<file path="src/rtl/bypass_rf_commit_ctrl.sv">
// Writeback arbiter onto the two RF write ports plus an in-order free sequencer.
// Define RF_ARB_FIXED_PRIORITY_EN for fixed lowest-index-first arbitration instead of round-robin.
module bypass_rf_commit_ctrl #(
    parameter int NUM_REQ = 4,
    parameter int NAME_W  = 2,
    parameter int DATA_W  = 32
) (
    input  logic                        CLK,
    input  logic                        RST,
    input  logic [NUM_REQ-1:0]          REQ_VALID,
    input  logic [NUM_REQ*NAME_W-1:0]   REQ_NAME,
    input  logic [NUM_REQ*DATA_W-1:0]   REQ_DATA,
    output logic [NUM_REQ-1:0]          REQ_GRANT,
    output logic                        WE_1,
    output logic                        WE_2,
    output logic [NAME_W-1:0]           NAME_IN_1,
    output logic [NAME_W-1:0]           NAME_IN_2,
    output logic [DATA_W-1:0]           D_IN_1,
    output logic [DATA_W-1:0]           D_IN_2,
    input  logic                        FREE_VALID,
    input  logic [NAME_W-1:0]           FREE_NAME,
    output logic                        FREE_READY,
    output logic [NAME_W-1:0]           W_F,
    output logic                        WFE,
    input  logic                        F_READY,
    output logic [NAME_W:0]             PEND_CNT
);

    localparam int          PTR_W   = $clog2(NUM_REQ);
    localparam int          NUM_ENT = 2**NAME_W;
    localparam int unsigned NREQ_U  = NUM_REQ;

    logic [NAME_W-1:0]  w_name [NUM_REQ];
    logic [DATA_W-1:0]  w_data [NUM_REQ];
    logic [NUM_REQ-1:0] w_req_hit;
    logic [PTR_W-1:0]   w_start;
    logic [PTR_W-1:0]   w_idx;
    logic               w_s1_vld;
    logic               w_s2_vld;
    logic [PTR_W-1:0]   w_s1_idx;
    logic [PTR_W-1:0]   w_s2_idx;
    logic [NAME_W-1:0]  w_s1_name;
    logic               w_hazard;
    logic               w_accept;
    logic               w_issue;
    logic [NUM_ENT-1:0] r_pend;
    logic [NAME_W-1:0]  r_own;

    for (genvar g = 0; g < NUM_REQ; g++) begin : g_unpack
        assign w_name[g]    = REQ_NAME[g*NAME_W +: NAME_W];
        assign w_data[g]    = REQ_DATA[g*DATA_W +: DATA_W];
        assign w_req_hit[g] = REQ_VALID[g] & (w_name[g] == r_own);
    end

`ifdef RF_ARB_FIXED_PRIORITY_EN
    assign w_start = '0;
`else
    logic [PTR_W-1:0] r_rr_ptr;
    logic [PTR_W-1:0] w_last_idx;

    assign w_start    = r_rr_ptr;
    assign w_last_idx = w_s2_vld ? w_s2_idx : w_s1_idx;

    always_ff @(posedge CLK) begin
        if (RST) begin
            r_rr_ptr <= '0;
        end else if (w_s1_vld) begin
            r_rr_ptr <= (w_last_idx == PTR_W'(NUM_REQ-1)) ? '0 : w_last_idx + 1'b1;
        end
    end
`endif

    // Slot 2 skips requesters sharing slot 1's name; they retry next cycle.
    always_comb begin
        w_s1_vld  = 1'b0;
        w_s2_vld  = 1'b0;
        w_s1_idx  = '0;
        w_s2_idx  = '0;
        w_s1_name = '0;
        w_idx     = '0;
        for (int unsigned k = 0; k < NREQ_U; k++) begin
            w_idx = PTR_W'((32'(w_start) + k) % NREQ_U);
            if (REQ_VALID[w_idx]) begin
                if (!w_s1_vld) begin
                    w_s1_vld  = 1'b1;
                    w_s1_idx  = w_idx;
                    w_s1_name = w_name[w_idx];
                end else if (!w_s2_vld && (w_name[w_idx] != w_s1_name)) begin
                    w_s2_vld = 1'b1;
                    w_s2_idx = w_idx;
                end
            end
        end
    end

    always_comb begin
        REQ_GRANT = '0;
        if (!RST) begin
            if (w_s1_vld) REQ_GRANT[w_s1_idx] = 1'b1;
            if (w_s2_vld) REQ_GRANT[w_s2_idx] = 1'b1;
        end
    end

    always_ff @(posedge CLK) begin
        if (RST) begin
            WE_1      <= 1'b0;
            WE_2      <= 1'b0;
            NAME_IN_1 <= '0;
            NAME_IN_2 <= '0;
            D_IN_1    <= '0;
            D_IN_2    <= '0;
        end else begin
            WE_1 <= w_s1_vld;
            WE_2 <= w_s2_vld;
            if (w_s1_vld) begin
                NAME_IN_1 <= w_name[w_s1_idx];
                D_IN_1    <= w_data[w_s1_idx];
            end
            if (w_s2_vld) begin
                NAME_IN_2 <= w_name[w_s2_idx];
                D_IN_2    <= w_data[w_s2_idx];
            end
        end
    end

    // A free must wait until every write to that entry has reached the RF.
    assign w_hazard   = (|w_req_hit) || (WE_1 && (NAME_IN_1 == r_own)) || (WE_2 && (NAME_IN_2 == r_own));
    assign FREE_READY = ~r_pend[FREE_NAME];
    assign W_F        = r_own;
    assign WFE        = ~RST & r_pend[r_own] & ~w_hazard;
    assign w_accept   = FREE_VALID & FREE_READY;
    assign w_issue    = WFE & F_READY;

    always_ff @(posedge CLK) begin
        if (RST) begin
            r_pend   <= '0;
            r_own    <= '0;
            PEND_CNT <= '0;
        end else begin
            if (w_accept) r_pend[FREE_NAME] <= 1'b1;
            if (w_issue) begin
                r_pend[r_own] <= 1'b0;
                r_own         <= r_own + 1'b1;
            end
            case ({w_accept, w_issue})
                2'b10:   PEND_CNT <= PEND_CNT + 1'b1;
                2'b01:   PEND_CNT <= PEND_CNT - 1'b1;
                default: PEND_CNT <= PEND_CNT;
            endcase
        end
    end

endmodule

</file>
<file path="config.mk">
export PLATFORM = asap7
export DESIGN_NAME = bypass_rf_commit_ctrl
export DESIGN_NICKNAME = d
export VERILOG_FILES = /design/src/rtl/bypass_rf_commit_ctrl.sv
export SDC_FILE = /design/constraint.sdc
export NUM_CORES = 1
export LEC_CHECK = 0
export BUFFER_PORTS_ARGS = -buffer_cell BUFx4_ASAP7_75t_R
export CORE_MARGIN = 1
export CORE_UTILIZATION = 56
export CORNER = TC
export DETAILED_ROUTE_END_ITERATION = 16
export PLACE_DENSITY = 0.87
export SLEW_MARGIN = 15
export SYNTH_ARGS = -nofsm -noshare
export SYNTH_HDL_FRONTEND = slang
export SYNTH_SLANG_ARGS = --single-unit
</file>
<file path="constraint.sdc">
# times in ps, capacitances in fF
create_clock -name CLK -period 885 [get_ports CLK]
set_input_delay 44.25 -clock CLK [delete_from_list [all_inputs] [get_ports CLK]]
set_output_delay 44.25 -clock CLK [all_outputs]
set_load 1 [all_outputs]
</file>
## After elaboration in Yosys (flattened, before gate mapping)

Index checks and enable logic that the tools add are counted.

| cells by class | value |
|---|---|
| bitwise gates (word level) | 21 |
| $lt $le $gt $ge | 18 |
| eq/ne operators | 12 |
| multiplexer cells | 88 |
| reductions and logical operators | 14 |
| add/subtract/negate cells | 7 |

Operators by type and width:

| operator | number |
|---|---|
| binary-select mux 32 bit (select 2 bit) | 2 |
| 2-to-1 mux 32 bit | 4 |
| 2-to-1 mux 2 bit | 35 |
| 2-to-1 mux 4 bit | 7 |
| binary-select mux 2 bit (select 2 bit) | 6 |
| < comparator 2 x 3 -> 1 bit, second input constant | 8 |
| 2-to-1 mux 1 bit | 23 |
| >= comparator 3 bit, second input constant | 6 |
| inverter 2 -> 3 bit | 6 |
| binary-select mux 1 bit (select 2 bit) | 6 |
| == test 2 bit | 6 |
| bitwise AND 1 bit | 8 |
| demux 1 bit (select 2 bit) | 4 |
| >= comparator 2 x 1 -> 1 bit, second input constant | 4 |
| logical AND 1 bit | 8 |
| bitwise OR 4 bit | 2 |
| adder 2 x 1 -> 2 bit, second input constant | 3 |
| != test 2 bit | 3 |
| one-hot mux 3 bit (2 select lines) | 1 |
| adder 2 bit, second input constant | 2 |
| bitwise AND 4 bit | 1 |
| == test 2 bit, second input constant | 2 |
| inverter 4 bit | 1 |
| OR reduction 4 bit | 1 |
| other kinds (7) | 11 |

| word-level totals | value |
|---|---|
| output and inout port bits | 81 |
| logic and storage cells | 170 |
| flip-flop bits (word level) | 81 |

## Logic depth before layout (Yosys ltp)

Gate-level depths: netlist of the first run.

| depth | value |
|---|---|
| depth after elaboration | 26 |
| mapped depth | 15 |
| mapped depth without buffers | 13 |

## Worst setup path before layout of the first run

Ideal clock, no wire load.

| timing path | value |
|---|---|
| path kind | flip-flop to output port |
| start | register r_rr_ptr[1] |
| end | output port REQ_GRANT[3] |
| data arrival time | 413.1 ps |
| setup slack | 427.7 ps |
| stages on the path, launching flop included | 15 |
| path through | DFFHQNx1 -> BUFx6f -> BUFx3 -> OR2x2 -> OA221x2 -> AO21x1 -> AO221x1 -> AND3x1 -> AO21x1 -> OA21x2 -> OAI22x1 -> BUFx2 -> BUFx2 -> AND2x2 -> OA21x2 |

| on the way | value |
|---|---|
| cells in the longest elaborated chain, start to end | 26 |
| elaborated cells on any way between the ends | 83 |
| classes of those cells | add/sub: 3; order compare: 4; eq/ne: 3; mux: 62; bitwise: 5; reduce/logical: 6 |

RTL lines:

| item | RTL line | source |
|---|---|---|
| from (decl) | 58 | `logic [PTR_W-1:0] r_rr_ptr;` |
| from (signal assigned) | 68 | `r_rr_ptr <= (w_last_idx == PTR_W'(NUM_REQ-1)) ? '0 : w_last_idx + 1'b1;` |
| adder 2 x 1 -> 2 bit / inverter 2 -> 3 bit (equally long branches) | 82, 87 |  |
| inverter 2 -> 3 bit (implied by the code) / binary-select mux 2 bit (select 2 bit) (equally long branches) | 87, 88 |  |
| binary-select mux 2 bit (select 2 bit) / 2-to-1 mux 2 bit (equally long branches) | 87, 88 |  |
| 2-to-1 mux 2 bit, on equally long branches | 87, 88 |  |
| 2-to-1 mux 2 bit, on equally long branches | 87, 88, 83 |  |
| != test 2 bit | 88 | `end else if (!w_s2_vld && (w_name[w_idx] != w_s1_name)) begin` |
| 2-to-1 mux 1 bit | 88 |  |
| 2-to-1 mux 1 bit | 84 | `if (!w_s1_vld) begin` |
| [10 not listed] | - |  |
| 2-to-1 mux 2 bit | 83 | `if (REQ_VALID[w_idx]) begin` |
| < comparator 2 x 3 -> 1 bit (implied by the code) / >= comparator 2 x 1 -> 1 bit (equally long branches) | 100 | `if (w_s2_vld) REQ_GRANT[w_s2_idx] = 1'b1;` |
| logical AND 1 bit (implied by the code) | 100 |  |
| 2-to-1 mux 1 bit (implied by the code) | 100 |  |
| demux 1 bit (select 2 bit) | 100 |  |
| bitwise OR 4 bit (no source line) | - |  |
| 2-to-1 mux 4 bit (*) | 100 |  |
| 2-to-1 mux 4 bit (*) | 98 | `if (!RST) begin` |
| to (decl) | 13 | `output logic [NUM_REQ-1:0] REQ_GRANT,` |

Mark *: on every way between the ends. The rest lies on a longest branch, timed or not. The select of a mux whose other input is x is not followed.

## Worst setup path in the final report of the first run

| timing path | value |
|---|---|
| start | register r_rr_ptr[1] |
| end | output port REQ_GRANT[2] |

Same word-level chain as after synthesis.

==> flow_summary.json, run 1 <==
{
  "synth_cell_types": 39,
  "power.density_nw_per_um2": 7770,
  "drive_gt1_share_pct": 54.9,
  "yosys.area_share.simple_pct": 19.4,
  "fmax_ghz": 1.33,
  "dp.final_hpwl_mm": 1.90,
  "syn_inst": 759,
  "skew_ps": 3.58,
  "drt_wl_total_mm": 2.69,
  "r2r_slack_ps": 215,
  "grt.overflow.total": 0,
  "via_per_inst": 8.37,
  "avgSynthCellArea_um2": 0.119,
  "grt_pass1_wl_mm": 4.06,
  "die-area_um2": 217,
  "routedWlPerCell_um": 2.63,
  "critPathLaunchType": "flop",
  "track_usage_pct": 14.7,
  "finalHoldViolations": 0,
  "worstPathArrival_ps": 706,
  "synth_adder_area_share_pct": 0.370,
  "fin_crit_sh_pct": 84.8,
  "cp-end-kind": "output pin",
  "h-tree-depth": 3,
  "num_io_pins": 227,
  "ir_worst_vdd_mv": 2.59,
  "syn_nets": 906,
  "grt_pass1_vias": 7911,
  "totalPowerFinal_uw": 876,
  "final_common_cell": "BUFx4",
  "yosysWarningCount": 1,
  "nets": 1073,
  "rsz0062_at_grt": "no",
  "cts_hold_buf": 0,
  "rr_worst_depth": 11,
  "drv_cap": 0,
  "cts_tree": "built",
  "root_buffer": "BUFx4",
  "drtIter0Drc": 249,
  "rows": 46,
  "die_h_um": 14.7,
  "num_antenna_cells": 0,
  "tightest_slew_ps": 253,
  "path_clk_slew_ps": 25,
  "fin_crit_ps": 750,
  "io_buffers": 226,
  "cts_inserted_buffers": 9,
  "path_class": "flop to output pin",
  "ctsResizeCount": 0,
  "drt_pass1_iterations": 4,
  "place.gp.congestion": 0.619,
  "slew_headroom_pct": 20.8,
  "cp_max_fo": 37,
  "tns_ps": 0,
  "cts_sinks": 81,
  "clk_path_buf_depth": 2,
  "chipWidth_um": 14.7,
  "finalMaxSlewViolations": 0,
  "synthXorXnorAreaFrac_pct": 4.67,
  "synth_top_flop_cell": "DFFHQNx1",
  "drc": 0,
  "endpoint": "REQ_GRANT[2]",
  "num_vias": 8567,
  "initial_core_util_pct": 57.5,
  "grt_max_degree": 48,
  "synth_area_um2": 90.6,
  "setup_viol": 0,
  "synth.top_cell.area_share_pct": 26.1,
  "synth_area_leaders": "DFFHQNx1 (26%), AO222x2 (14%), AO21x1 (9.5%)",
  "ys_seq_area_share_pct": 26.1,
  "synth_comb_area_leader": "compound AO/OA/AOI/OAI gates",
  "startpoint": "r_rr_ptr[1]$_SDFFE_PP0P_",
  "synthToLayoutAreaGrowth_pct": 24.4,
  "required_ps": 841,
  "synth_compound_area_share_pct": 38.0,
  "detail-route-antenna-nets": 0,
  "min_path_type": "input port to flop",
  "yosys.area.top_type": "DFFHQNx1",
  "r2r_start": "r_rr_ptr[1]$_SDFFE_PP0P_",
  "async_reset_ff_share_pct": 0,
  "layout_common_cells": "BUFx4 (235), AO21x1 (98), AND2x2 (95)",
  "outcome": "finished, final reports clean",
  "power_leakage_nw": 103,
  "cts_setup_buffers": 0,
  "clock_latency_ps": 64,
  "r2r_end": "D_IN_2[25]$_SDFFE_PP0P_",
  "core_um2": 158,
  "ys_seq_elements": 81
}
worst min path at each step:
| stage | start | end | slack, ps | cells after the start |
|---|---|---|---|---|
| floorplan | F_READY | W_F[0]$_SDFFE_PP0P_ | 67 | 2 |
| global placement | r_pend[2]$_SDFF_PP0_ | r_pend[2]$_SDFF_PP0_ | 73 | 2 |
| detailed placement | D_IN_2[14]$_SDFFE_PP0P_ | D_IN_2[14]$_SDFFE_PP0P_ | 74 | 2 |
| CTS | RST | r_rr_ptr[1]$_SDFFE_PP0P_ | 2 | 2 |
| global route | RST | r_rr_ptr[1]$_SDFFE_PP0P_ | 0.05 | 2 |
| finish | RST | r_rr_ptr[1]$_SDFFE_PP0P_ | 4 | 2 |
cells by family (layout without fill, tap and decap cells):
family,Yosys count,count (layout)
compound gates,281,281
xor+xnor,26,26
fa+ha+maj,2,2
buf+inv,173,345
flops,81,81
simple gates,196,196
power breakdown:
group / switching (mW) / internal [mW]
Sequential: 0.0127 / 0.166
Clock: 0.0402 / 0.0369
Combinational: 0.304 / 0.316
through the flow:
stage	setup WS, ps	instance area (um2)	hold slack (ps)	std cells	utilization, %
2_1_floorplan	428	90.6	67.3	759	-
3_3_place_gp	234	111	72.5	1007	70.3
3_5_place_dp	222	111	73.6	1007	70.3
4_1_cts	149	113	1.75	1023	71.5
5_1_grt	112	113	0.0499	1023	71.5
6_report	135	113	4.26	1023	71.5
registers in the layout, indices dropped and copies added, names as in the netlist:
name,cells
D_IN_1,32
D_IN_2,32
r_pend,4
PEND_CNT,3
NAME_IN_1,2
NAME_IN_2,2
W_F,2
r_rr_ptr,2
WE_1,1
WE_2,1
cells in the mapped netlist, drive strengths merged, types with 2 or more instances:
library cell  number
AND2              96
AND3              14
AO21             100
AO221              5
AO222             70
AO32              36
AOI21              6
AOI211             3
BUF               79
DFFHQN            81
INV               94
NAND2             16
NAND3              3
NOR2              13
OA21              13
OA211             42
OR2                8
OR3               42
OR4                2
XNOR2             16
XOR2              10
critical path: stages, from the launching register on:
cell      delay [ps]
DFFHQNx1         136
INVx2             71
AO21x2            50
AO21x1            30
AO222x2           48
XNOR2x1           24
AO221x2           42
OA22x2            33
OA21x2            59
AND2x4            66
OA21x2            32
BUFx4             28
final cells by class:
cell class | instances | area [um2]
Sequential cell | 81 | 23.6
Inverter | 94 | 4.13
Fill cell | 812 | 44.9
Clock inverter | 2 | 0.190
Timing Repair Buffer | 235 | 23.9
Tap cell | 92 | 2.68
Clock buffer | 14 | 1.72
Multi-Input combinational cell | 505 | 56.5
layer usage:
layer | vias to the layer above | GRT usage, % | wire [um]
M7 | - | 0 | 0
M6 | 0 | 0 | 3
M5 | 2 | 5.15 | 163
M4 | 158 | 5.17 | 480
M3 | 924 | 29.8 | 1260
M2 | 4359 | 31.5 | 781
M1 | 3124 | - | -
No activity file was read; power rests on OpenSTA's default activity.
==> run 2: changes to the inputs <==
--- a/config.mk
+++ b/config.mk
@@ -7,10 +7,10 @@
 export LEC_CHECK = 0
 export BUFFER_PORTS_ARGS = -buffer_cell BUFx4_ASAP7_75t_R
 export CORE_MARGIN = 1
-export CORE_UTILIZATION = 56
+export CORE_UTILIZATION = 53
 export CORNER = TC
 export DETAILED_ROUTE_END_ITERATION = 16
-export PLACE_DENSITY = 0.87
+export PLACE_DENSITY = 0.83
 export SLEW_MARGIN = 15
 export SYNTH_ARGS = -nofsm -noshare
 export SYNTH_HDL_FRONTEND = slang
==> constraint.sdc (replaced) <==
# times in ps, capacitances in fF
create_clock -name CLK -period 710 [get_ports CLK]
set_input_delay 35.5 -clock CLK [delete_from_list [all_inputs] [get_ports CLK]]
set_output_delay 35.5 -clock CLK [all_outputs]
set_load 1 [all_outputs]
==> run 2 against run 1 <==
Net effect:
- global-route usage fell by 1.2 points
- power increased by 26%
- register-to-register slack got worse by 120 ps
- clock power rose by 37%
- critical path type unchanged
- critical endpoint is now REQ_GRANT[0]
- via count fell by 2.0%
- sequential cell count stayed put
- highest routed layer is now M5
- setup slack worse by 100 ps
==> flow_summary.json, run 2 (same netlist as run 1, synthesis figures left out) <==
{
  "track_usage_pct": 13.5,
  "cts_sinks": 81,
  "fillers": 908,
  "required_ps": 675,
  "setup_ws_ps": 30.7,
  "startpoint": "r_rr_ptr[1]$_SDFFE_PP0P_",
  "routedWlPerCell_um": 2.54,
  "tightest_slew_ps": 257,
  "slew_headroom_pct": 19.7,
  "initial_core_util_pct": 53.7,
  "grt_pass1_wl_mm": 3.90,
  "place.gp.congestion": 0.576,
  "dp_slack_ps": 52.3,
  "skew_ps": 3.59,
  "rsz0062_at_grt": "no",
  "finalHoldViolations": 0,
  "cts_inserted_buffers": 9,
  "grt.overflow.total": 0,
  "io_buffers": 226,
  "num_antenna_cells": 0,
  "hold_path_startpoint": "RST",
  "drt_wl_total_mm": 2.62,
  "power.density_nw_per_um2": 9740,
  "root_buffer": "BUFx4",
  "fin_crit_sh_pct": 95.7,
  "fmax_ghz": 1.47,
  "cts_tree": "built",
  "r2r_end": "D_IN_2[29]$_SDFFE_PP0P_",
  "min_path_type": "input port to flop",
  "num_vias": 8399,
  "clk_path_buf_depth": 2,
  "path_class": "flop to output pin",
  "hold_ws_ps": 9.28,
  "r2r_start": "r_rr_ptr[1]$_SDFFE_PP0P_",
  "layout_common_cells": "BUFx4 (235), AO21x1 (98), AND2x2 (95)",
  "rr_worst_depth": 11,
  "cp_max_fo": 24,
  "critPathLaunchType": "flop",
  "rows": 48,
  "clock_latency_ps": 66,
  "endpoint": "REQ_GRANT[0]",
  "setup_viol": 0,
  "reg.largest.list": "D_IN_1 (32), D_IN_2 (32), r_pend (4)",
  "drtIter0Drc": 291,
  "cts_setup_buffers": 0,
  "post-place-cells": 1013,
  "totalPowerFinal_mw": 1.11,
  "drt_pass1_iterations": 5,
  "path_clk_slew_ps": 26,
  "grt_pass1_vias": 7712,
  "regArea_um2": 23.6,
  "num_io_pins": 227,
  "worstPathArrival_ps": 644,
  "fin_crit_ps": 679,
  "core_um2": 169,
  "timing.hold.worst_path_depth": 3,
  "final_common_cell": "BUFx4",
  "detail-route-antenna-nets": 0,
  "synthToLayoutAreaGrowth_pct": 25.5,
  "multiInputGateArea_um2": 56.7,
  "drive_gt1_share_pct": 55.2,
  "grt_max_degree": 48,
  "h-tree-depth": 3,
  "tns_ps": 0,
  "finalMaxSlewViolations": 0,
  "nets": 1076,
  "die_h_um": 15.1,
  "ir_worst_vdd_mv": 5.50,
  "power_leakage_nw": 104,
  "dp.final_hpwl_mm": 1.84,
  "drv_cap": 0,
  "chipWidth_um": 15.1,
  "r2r_slack_ps": 90,
  "drc": 0,
  "via_per_inst": 8.15,
  "finalNonFillerCells": 1030,
  "outcome": "finished, final reports clean",
  "die-area_um2": 227,
  "cp-end-kind": "output pin"
}
run 2: layer usage:
metal,GRT usage [%],wire (um)
M4,6.66,422
M6,0,0
M3,25.5,1160
M7,0,0
M5,4.78,143
M2,29.2,894
run 2: area by class of cell:
class                           instances  area share (%)
Clock buffer                           13            1.65
Tap cell                               96            2.46
Inverter                               94            3.63
Multi-Input combinational cell        505            49.8
Clock inverter                          3           0.436
Timing Repair Buffer                  238            21.2
Sequential cell                        81            20.8
run 2: worst min-delay path by stage:
stage	end
floorplan	W_F[0]$_SDFFE_PP0P_
global placement	r_rr_ptr[1]$_SDFFE_PP0P_
detailed placement	r_rr_ptr[1]$_SDFFE_PP0P_
CTS	r_rr_ptr[1]$_SDFFE_PP0P_
global route	r_rr_ptr[1]$_SDFFE_PP0P_
finish	r_rr_ptr[1]$_SDFFE_PP0P_
run 2: timing repair:
action,in CTS,in global routing
hold buffers,1,0
hold endpoints to repair,2,0
endpoints found under the setup margin,2,1
resized for setup,1,1
run 2: critical path, cell delays in order (launching register included):
cell	delay, ps
DFFHQNx2	101
INVx2	52
AO21x2	45
AO21x1	30
AO222x2	48
AO21x1	28
XNOR2x1	23
AO221x1	33
OAI22x1	67
NOR3x2	67
AO32x1	48
BUFx4	28
run 2: report_power, final:
part / internal, mW / total, mW / switching (mW) / leakage [nW]
Clock: 0.0536 / 0.106 / 0.0520 / 2.89
Sequential: 0.207 / 0.222 / 0.0151 / 18.3
Combinational: 0.397 / 0.779 / 0.382 / 82.6
Total: 0.658 / 1.11 / 0.449 / 104
run 2: metrics by stage:
stage	instance area, um2	util (%)
2_1_floorplan	90.6	-
5_1_grt	114	67.4
4_1_cts	114	67.3
3_3_place_gp	111	65.9
3_5_place_dp	111	65.9
6_report	114	67.4
==> run 3: changes to the inputs <==
--- a/config.mk
+++ b/config.mk
@@ -7,10 +7,10 @@
 export LEC_CHECK = 0
 export BUFFER_PORTS_ARGS = -buffer_cell BUFx4_ASAP7_75t_R
 export CORE_MARGIN = 1
-export CORE_UTILIZATION = 53
+export CORE_UTILIZATION = 56
 export CORNER = TC
 export DETAILED_ROUTE_END_ITERATION = 16
-export PLACE_DENSITY = 0.83
+export PLACE_DENSITY = 0.87
 export SLEW_MARGIN = 15
 export SYNTH_ARGS = -nofsm -noshare
 export SYNTH_HDL_FRONTEND = slang
==> constraint.sdc (replaced) <==
# times in ps, capacitances in fF
create_clock -name CLK -period 795 [get_ports CLK]
set_input_delay 39.75 -clock CLK [delete_from_list [all_inputs] [get_ports CLK]]
set_output_delay 39.75 -clock CLK [all_outputs]
set_load 1 [all_outputs]
==> run 3 against run 2 <==
Net effect:
- final cell count fell by 0.49%
- utilization is 4.7 points higher
- die area down 4.7%
- setup slack better by 8.5 ps
- non-clock buffer count is 1 lower
- count of clock-buffer cells in the layout rose by 1
- critical endpoint is now REQ_GRANT[2]
- largest cell class unchanged
- highest routed layer unchanged
==> flow_summary.json, run 3 (same netlist as run 1, synthesis figures left out) <==
{
  "drv_cap": 0,
  "drive_gt1_share_pct": 55.0,
  "clk_path_buf_depth": 2,
  "cts_inserted_buffers": 9,
  "drt_wl_total_mm": 2.72,
  "grt_pass1_vias": 8045,
  "rsz0062_at_grt": "no",
  "initial_core_util_pct": 57.5,
  "worstPathArrival_ps": 716,
  "p_seq_share_pct": 19.8,
  "drt_pass1_iterations": 4,
  "cts_sinks": 81,
  "rows": 46,
  "power_leakage_nw": 104,
  "fmax_ghz": 1.32,
  "routedWlPerCell_um": 2.65,
  "dp_slack_ps": 107,
  "netSwitchingPower_uw": 405,
  "setup_viol": 0,
  "finalMaxSlewViolations": 0,
  "num_io_pins": 227,
  "track_usage_pct": 15.0,
  "final_cell_area_um2": 114,
  "drc": 0,
  "grt.overflow.total": 0,
  "skew_ps": 3.70,
  "intPower_uw": 599,
  "io_buffers": 226,
  "slew_headroom_pct": 15.4,
  "path_clk_slew_ps": 27,
  "timing.hold.worst_path_depth": 3,
  "combPwrFrac_pct": 69.5,
  "grt_pass1_wl_mm": 4.12,
  "place.gp.congestion": 0.616,
  "route.m4.wl_um": 461,
  "hold_ws_ps": 12.8,
  "die-area_um2": 217,
  "setup_ws_ps": 39.2,
  "tightest_slew_ps": 271,
  "finalHoldViolations": 0,
  "num_vias": 8618,
  "rr_worst_depth": 11,
  "sw_frac_of_total_pct": 40.4,
  "cts_hold_buf": 1,
  "synthToLayoutAreaGrowth_pct": 25.4,
  "detail-route-antenna-nets": 0,
  "cp_max_fo": 35,
  "tns_ps": 0,
  "num_antenna_cells": 0,
  "core_um2": 158,
  "path_class": "flop to output pin",
  "drtIter0Drc": 312,
  "fin_crit_ps": 756,
  "nets": 1075,
  "clkPwrFrac_pct": 10.7,
  "dp.final_hpwl_mm": 1.91,
  "layout_common_cells": "BUFx4 (235), AO21x1 (98), AND2x2 (95)",
  "h-tree-depth": 3,
  "placed_area_um2": 111,
  "reg.largest.list": "D_IN_1 (32), D_IN_2 (32), r_pend (4)",
  "critPathLaunchType": "flop",
  "ctsResizeCount": 0,
  "required_ps": 755,
  "die_h_um": 14.7,
  "power.density_nw_per_um2": 8840,
  "via_per_inst": 8.41,
  "fin_crit_sh_pct": 95.1,
  "ir_worst_vdd_mv": 2.94,
  "m2Wirelength_um": 800,
  "final_common_cell": "BUFx4",
  "wl_m3_mm": 1.28,
  "cts_tree": "built",
  "outcome": "finished, final reports clean",
  "chipWidth_um": 14.7,
  "totalPowerFinal_mw": 1.00,
  "cts_setup_buffers": 0,
  "grt_max_degree": 48,
  "min_path_type": "input port to flop",
  "cp-end-kind": "output pin",
  "root_buffer": "BUFx4",
  "clock_latency_ps": 66
}
-- run 3: through the flow --
step	util [%]	std cells
detailed placement	70.2	1006
finish	72.1	1025
CTS	71.9	1023
floorplan	-	759
global route	72.1	1025
global placement	70.2	1006
-- run 3: area by class of cell --
| type | count | area (um2) |
|---|---|---|
| Clock buffer | 14 | 2.32 |
| Clock inverter | 2 | 0.219 |
| Fill cell | 857 | 44.0 |
| Inverter | 94 | 4.13 |
| Multi-Input combinational cell | 505 | 56.5 |
| Sequential cell | 81 | 23.6 |
| Tap cell | 92 | 2.68 |
| Timing Repair Buffer | 237 | 24.1 |
-- run 3: routing by layer --
metal  up-vias  GRT usage (%)  share of wire (%)
M7           -              0                  0
M6           0              0                  0
M5           0           5.71                6.5
M4         158           5.89                 17
M3         920           30.1                 47
M2        4410           31.6                 29
M1        3130              -                  -
-- run 3: worst paths after layout --
check | start | slack [ps] | to
worst max-delay path | r_rr_ptr[1]$_SDFFE_PP0P_ | 39 | REQ_GRANT[2]
worst min-delay path | RST | 13 | r_rr_ptr[1]$_SDFFE_PP0P_
worst max register to register | r_rr_ptr[1]$_SDFFE_PP0P_ | 102 | D_IN_2[12]$_SDFFE_PP0P_
worst min register to register | r_pend[2]$_SDFF_PP0_ | 72 | r_pend[2]$_SDFF_PP0_
-- run 3: power by group through the flow --
| stage | Sequential (mW) | Combinational (mW) | Clock (mW) |
|---|---|---|---|
| CTS | 0.199 | 0.687 | 0.106 |
| global route | 0.201 | 0.719 | 0.110 |
| floorplan | 0.200 | 0.592 | 0 |
| finish | 0.199 | 0.697 | 0.107 |
| global placement | 0.204 | 0.676 | 0 |
| detailed placement | 0.205 | 0.685 | 0 |
-- run 3: critical path: stages (launching register included) --
cell and delay (ps):
DFFHQNx1 137, INVx2 72, AO21x2 50, AO21x1 31
AO222x2 49, AO21x1 28, XNOR2x1 24, AO221x1 33
OAI22x1 86, AND2x4 66, OA21x2 35, BUFx4 25
